==> src/rtl/banked_regfile.sv <==
// banked_regfile: 2**BANKW register banks (R1-R5, SP=R6, PC=R7; R0 reads zero)
// with a bank-return stack for nested trap entry / return.
module banked_regfile #(
  parameter int               WIDTH = 16,
  parameter int               BANKW = 2,
  parameter int               DEPTH = 4,
  parameter int               TRAPW = 4,
  parameter int               STEP  = 2,
  parameter logic [WIDTH-1:0] IVEC  = 16'h0004,
  localparam int              NBANKS = 2 ** BANKW,
  localparam int              DW     = $clog2(DEPTH + 1)
) (
  input  logic             clk,
  input  logic             reset,
  input  logic [2:0]       ra0,
  input  logic [2:0]       ra1,
  output logic [WIDTH-1:0] rd0,
  output logic [WIDTH-1:0] rd1,
  input  logic             we,
  input  logic [2:0]       wa,
  input  logic [WIDTH-1:0] wd,
  input  logic             incr_sp,
  input  logic             decr_sp,
  input  logic             incr_pc,
  input  logic             pc_rewind,
  input  logic             trap_enter,
  input  logic [BANKW-1:0] trap_bank,
  input  logic [TRAPW-1:0] trapnr,
  input  logic             reti,
  output logic [BANKW-1:0] bank,
  output logic [DW-1:0]    depth,
  output logic [WIDTH-1:0] pc_out,
  output logic [WIDTH-1:0] sp_out,
  output logic             overflow,
  output logic             underflow
);

  localparam int               PW     = (DEPTH > 1) ? $clog2(DEPTH) : 1;
  localparam logic [2:0]       A_R1   = 3'd1;
  localparam logic [2:0]       A_SP   = 3'd6;
  localparam logic [2:0]       A_PC   = 3'd7;
  localparam logic [WIDTH-1:0] STEP_W = WIDTH'(STEP);

  // Entry 0 of each bank is never written and stays zero.
  logic [WIDTH-1:0] regs_q  [NBANKS][8];
  logic [WIDTH-1:0] regs_d  [NBANKS][8];
  logic [BANKW-1:0] stack_q [DEPTH];
  logic [BANKW-1:0] stack_d [DEPTH];
  logic [BANKW-1:0] bank_q, bank_d;
  logic [DW-1:0]    depth_q, depth_d;
  logic             overflow_q, overflow_d;
  logic             underflow_q, underflow_d;

  logic             full, empty;
  logic             do_trap, do_ovf, do_reti, do_unf;
  logic [DW-1:0]    depth_dec;
  logic [PW-1:0]    push_idx, pop_idx;

  // Classify stack events; trap_enter silently swallows a same-cycle reti.
  always_comb begin
    full      = (depth_q == DW'(DEPTH));
    empty     = (depth_q == '0);
    do_trap   = trap_enter & ~full;
    do_ovf    = trap_enter & full;
    do_reti   = reti & ~trap_enter & ~empty;
    do_unf    = reti & ~trap_enter & empty;
    depth_dec = depth_q - DW'(1);
    push_idx  = depth_q[PW-1:0];
    pop_idx   = depth_dec[PW-1:0];
  end

  // Next-state for bank, depth, stack and the error pulses.
  always_comb begin
    bank_d      = bank_q;
    depth_d     = depth_q;
    stack_d     = stack_q;
    overflow_d  = do_ovf;
    underflow_d = do_unf;
    if (do_trap) begin
      stack_d[push_idx] = bank_q;
      bank_d            = trap_bank;
      depth_d           = depth_q + DW'(1);
    end else if (do_reti) begin
      bank_d  = stack_q[pop_idx];
      depth_d = depth_dec;
    end
  end

  // Register write-back: later assignments carry higher priority.
  always_comb begin
    regs_d = regs_q;
    if (we && wa != 3'd0) begin
      regs_d[bank_q][wa] = wd;
    end
    if (incr_sp) begin
      regs_d[bank_q][A_SP] = regs_q[bank_q][A_SP] + STEP_W;
    end else if (decr_sp) begin
      regs_d[bank_q][A_SP] = regs_q[bank_q][A_SP] - STEP_W;
    end
    if (pc_rewind) begin
      regs_d[bank_q][A_PC] = regs_q[bank_q][A_PC] - STEP_W;
    end else if (incr_pc) begin
      regs_d[bank_q][A_PC] = regs_q[bank_q][A_PC] + STEP_W;
    end
    // The bank being left is rearmed so its next entry starts at its vector.
    if (do_reti) begin
      regs_d[bank_q][A_PC] = (bank_q == '0) ? '0 : IVEC;
    end
    if (do_trap) begin
      regs_d[trap_bank][A_R1] = WIDTH'(trapnr);
    end
  end

  // State registers with asynchronous reset.
  always_ff @(posedge clk or posedge reset) begin
    if (reset) begin
      for (int b = 0; b < NBANKS; b++) begin
        for (int r = 0; r < 8; r++) begin
          regs_q[b][r] <= (r == 7 && b != 0) ? IVEC : '0;
        end
      end
      for (int s = 0; s < DEPTH; s++) begin
        stack_q[s] <= '0;
      end
      bank_q      <= '0;
      depth_q     <= '0;
      overflow_q  <= 1'b0;
      underflow_q <= 1'b0;
    end else begin
      regs_q      <= regs_d;
      stack_q     <= stack_d;
      bank_q      <= bank_d;
      depth_q     <= depth_d;
      overflow_q  <= overflow_d;
      underflow_q <= underflow_d;
    end
  end

  // Combinational reads of the current bank; no bypass of same-cycle writes.
  always_comb begin
    rd0       = (ra0 == 3'd0) ? '0 : regs_q[bank_q][ra0];
    rd1       = (ra1 == 3'd0) ? '0 : regs_q[bank_q][ra1];
    pc_out    = regs_q[bank_q][A_PC];
    sp_out    = regs_q[bank_q][A_SP];
    bank      = bank_q;
    depth     = depth_q;
    overflow  = overflow_q;
    underflow = underflow_q;
  end

endmodule

==> config.mk <==
export PLATFORM = asap7
export DESIGN_NAME = banked_regfile
export DESIGN_NICKNAME = d
export VERILOG_FILES = /design/src/rtl/banked_regfile.sv
export SDC_FILE = /design/constraint.sdc
export NUM_CORES = 2
export LEC_CHECK = 0
export ABC_AREA = 1
export BUFFER_PORTS_ARGS = -buffer_cell BUFx2_ASAP7_75t_R
export CAP_MARGIN = 20
export CORE_ASPECT_RATIO = 0.6
export CORE_MARGIN = 1
export CORE_UTILIZATION = 60
export CORNER = TC
export DETAILED_ROUTE_END_ITERATION = 8
export GPL_ROUTABILITY_DRIVEN = 0
export GPL_TIMING_DRIVEN = 0
export PLACE_DENSITY = 0.76
export SLEW_MARGIN = 20
export SYNTH_ARGS = -nofsm -noshare
export SYNTH_HDL_FRONTEND = slang
export SYNTH_SLANG_ARGS = --single-unit
==> constraint.sdc <==
# times in ps, capacitances in fF
create_clock -name clk -period 2700 [get_ports clk]
set_input_delay 270 -clock clk [delete_from_list [all_inputs] [get_ports clk]]
set_output_delay 270 -clock clk [all_outputs]
set_load 5 [all_outputs]
==> key figures <==
Power and ir drop
  – P per Cell Area: 2590 nW/um2
  – P_sw: 0.656 mW
  – Sequential Power Share: 26.9%
  – Sw frac: 49.5%
  – Int Pwr: 0.668 mW
  – Pwr Total: 1.32 mW
  – Combinational power share: 62.3%
  – Clock power frac: 10.9%
  – Max IR drop VDD: 925 uV
  – Leak pwr: 350 nW

Critical path
  – Capturing point of the worst reg2reg path: regs_q[409]
  – Worst path required time: 2430 ps
  – Startpoint Class: flip-flop
  – Buf/Inv on CP: 6
  – CP peak stage delay: 71 ps
  – Crit path to: rd0[4]
  – R2r worst-path depth: 11
  – Worst EP arrival: 625 ps
  – Crit-path cells: BUFx6f -> AND2x2 -> BUFx4f -> BUFx3 -> BUFx2 -> BUFx2 -> AOI221x1 -> OR3x1 -> AND3x1 -> AOI22x1 -> BUFx2
  – Top cell by count, worst path: BUFx2
  – Crit path depth: 11
  – Worst setup startpoint: bank[0]
  – R2R Path Start: bank[0]
  – Top delay family on crit path: buffers and inverters
  – Flop2flop setup slack: 2168 ps
  – CP Capture Type: output port
  – Slowest-stage cell, CP: BUFx2
  – Max FO, Critical Path: 10
  – Setup CP Type: flip-flop to output port

Clock network
  – Clock Latency Late Sink: 108 ps
  – Clk pin slew, worst setup/hold paths: 20 ps
  – Hold_buf cts: 0
  – Clk root buf: BUFx8
  – Clock buffer depth: 3
  – CTS tree: built
  – Sink Count: 463
  – Number of cells upsized or downsized after cts: 0
  – CTS HTree Levels: 1
  – Setup Buffers After CTS: 0
  – Num CTS Buffers: 25

Logic synthesis
  – Netlist cell types: 41
  – Top cell type's share of synthesized area: 37.9%
  – Synth Instances: 3632
  – Adder-cell share of the synthesized area: 0%
  – Yosys reg bits: 463
  – Post-synthesis simple-gate area fraction: 21.0%
  – Register area share after synthesis: 37.9%
  – XOR/XNOR Fraction of Synth Area: 1.18%
  – Mapped Avg Cell Area: 0.128 um2
  – Largest family of logic cells by synthesized area: compound AO/OA/AOI/OAI gates
  – Cell taking the most area after synthesis: DFFASRHQNx1
  – Syn Std Cell Area: 463 um2
  – Synth area leaders: DFFASRHQNx1 (38%), AO21x1 (9.7%), NOR2x1 (9.3%)
  – Ys async rst share: 100%
  – Top_reg_cell synth: DFFASRHQNx1
  – Compound-Gate Fraction of Synth Area: 30.5%
  – YS warnings: 1

Finish
  – Commonest non-fill, non-tap cell in the layout: INVx1
  – Fill cell count: 4281
  – Cell Count, Final, Fillers Out: 4446
  – Commonest cells after routing, fill and taps aside: INVx1 (518), AO21x1 (512), NOR2x1 (494), DFFASRHQNx1 (463), TIEHIx1 (463)
  – Antenna cells: 0
  – Ratio of cells with drive above 1 in the final layout: 18.0%
  – Area delta synth->final: 10.2%
  – # nets final: 4272

STA
  – Slew @ Worst Pin: 184 ps
  – Minimum clock period: 895 ps
  – Final period util: 33.1%
  – Fmax: 1120 MHz
  – # setup viols final: 0
  – RSZ-0062 raised after global routing: no
  – Slew headroom: 42.6%
  – Slew Limit Fails: 0
  – WHS: 59.2 ps
  – Final hold vios: 0
  – Clk_skew: 11.1 ps
  – Final setup TNS: 0 ps

Drt
  – DR vias: 40100
  – Initial DRC Count: 1277
  – DRC viols: 0
  – Total wire length: 16.8 mm
  – DRT Pass-1 Iters: 5
  – Avg Vias per Cell: 9.01
  – WL/cell: 3.77 um
  – DR WL M3: 6.63 mm
  – M4 wire len: 4.66 mm
  – Wl on M2: 4.82 mm
  – ANT nets after route: 0

Die
  – Die footprint: 891 um2
  – Initial Util: 60.7%
  – Core area: 764 um2
  – Die width: 37.9 um
  – Die height: 23.5 um
  – Ports: 111
  – # rows: 79

Global routing
  – First-pass GRT wire length: 22.7 mm
  – Total GRT Usage: 21.8%
  – Total grt overflow: 0
  – Vias in the first global route: 32300
  – Largest net degree at the start of global routing: 50

Placement
  – Port bufs: 100
  – HPWL after DPL: 12.7 mm
  – Placed cell count: 4403

Outcome
  – Outcome: complete, no violations

Flow run
  – Max_cap viols: 0

Worst hold path
  – Worst hold path type: flip-flop to flip-flop
[worst min-delay path by stage]
stage | from | end | depth (start not counted)
2_1_floorplan | regs_q[21] | regs_q[21] | 1
3_3_place_gp | regs_q[404] | regs_q[404] | 1
3_5_place_dp | regs_q[409] | regs_q[409] | 1
4_1_cts | regs_q[20] | regs_q[20] | 1
5_1_grt | regs_q[20] | regs_q[20] | 1
6_report | regs_q[21] | regs_q[21] | 1
[state kept, by name, indices dropped and copies added (netlist names)]
name       cells
bank           2
underflow      1
stack_q        8
depth          3
regs_q       448
overflow       1
[cell families after synthesis]
family | Yosys count
flops | 463
simple gates | 1057
other cells | 1
compound gates | 1284
buf+inv | 793
xor+xnor | 34
[routing by layer]
layer	share of wire, %	global-route usage [%]
M2	29	50.0
M5	2.6	2.95
M6	1.2	1.59
M4	28	19.8
M3	40	35.9
M7	0.054	0.0627
[power by group through the flow]
stage	sequential, mW	clock, mW	combinational (mW)
after floorplan	0.357	0	0.625
after global placement	0.364	0	0.788
after detailed placement	0.359	0	0.795
after CTS	0.355	0.142	0.797
after global routing	0.359	0.148	0.835
final	0.356	0.144	0.824
[cell type report]
class | instances | area, um2 | share of cell area (%)
multi-input cells | 2375 | 244 | 47.8
flip-flops and latches | 463 | 176 | 34.4
inverters | 526 | 23.2 | 4.54
plain buffers | 267 | 20.3 | 3.98
tie cells | 463 | 20.3 | 3.97
repair buffers | 111 | 11.8 | 2.30
clock buffers | 38 | 9.00 | 1.76
well taps | 198 | 5.77 | 1.13
clock inverters | 5 | 0.554 | 0.109
[worst register-to-register path, stage delays in order (launching register included)]
cell         delay, ps
DFFASRHQNx1         71
BUFx6f              33
AND2x2              26
BUFx4f              30
BUFx3               49
BUFx2               60
BUFx2               72
NAND2x1             40
NOR2x1              28
BUFx2               52
AOI21x1             32
AOI22x1             18
[Yosys cell counts, types with 2 or more instances]
cell	instances
OA211x2	24
XNOR2x2	2
AO22x1	77
NOR2x2	9
INVx2	6
XOR2x2	31
AND3x1	107
DFFASRHQNx1	463
NOR2x1	494
NAND2x1	241
BUFx4f	5
BUFx2	246
AO221x1	84
AO32x1	35
OA21x2	135
NAND3x1	27
AO21x1	512
OAI22x1	19
BUFx3	8
NAND3x2	5
OR4x1	4
NOR3x1	4
BUFx6f	6
OR2x2	2
OR3x1	50
AOI22x1	50
OAI21x1	131
AOI21x1	176
AND4x1	6
INVx1	519
NAND2x2	16
OA221x2	5
AOI221x1	22
AND2x2	91
OA22x2	14
[per-stage QoR]
step | util (%) | area (um2) | setup WS [ps]
floorplan | - | 483 | 672
global placement | 65.0 | 496 | 135
detailed placement | 65.6 | 501 | 1911
CTS | 66.9 | 511 | 1818
global route | 66.9 | 511 | 1802
finish | 66.9 | 511 | 1805
Note: power is estimated with default switching activity, not from simulation.
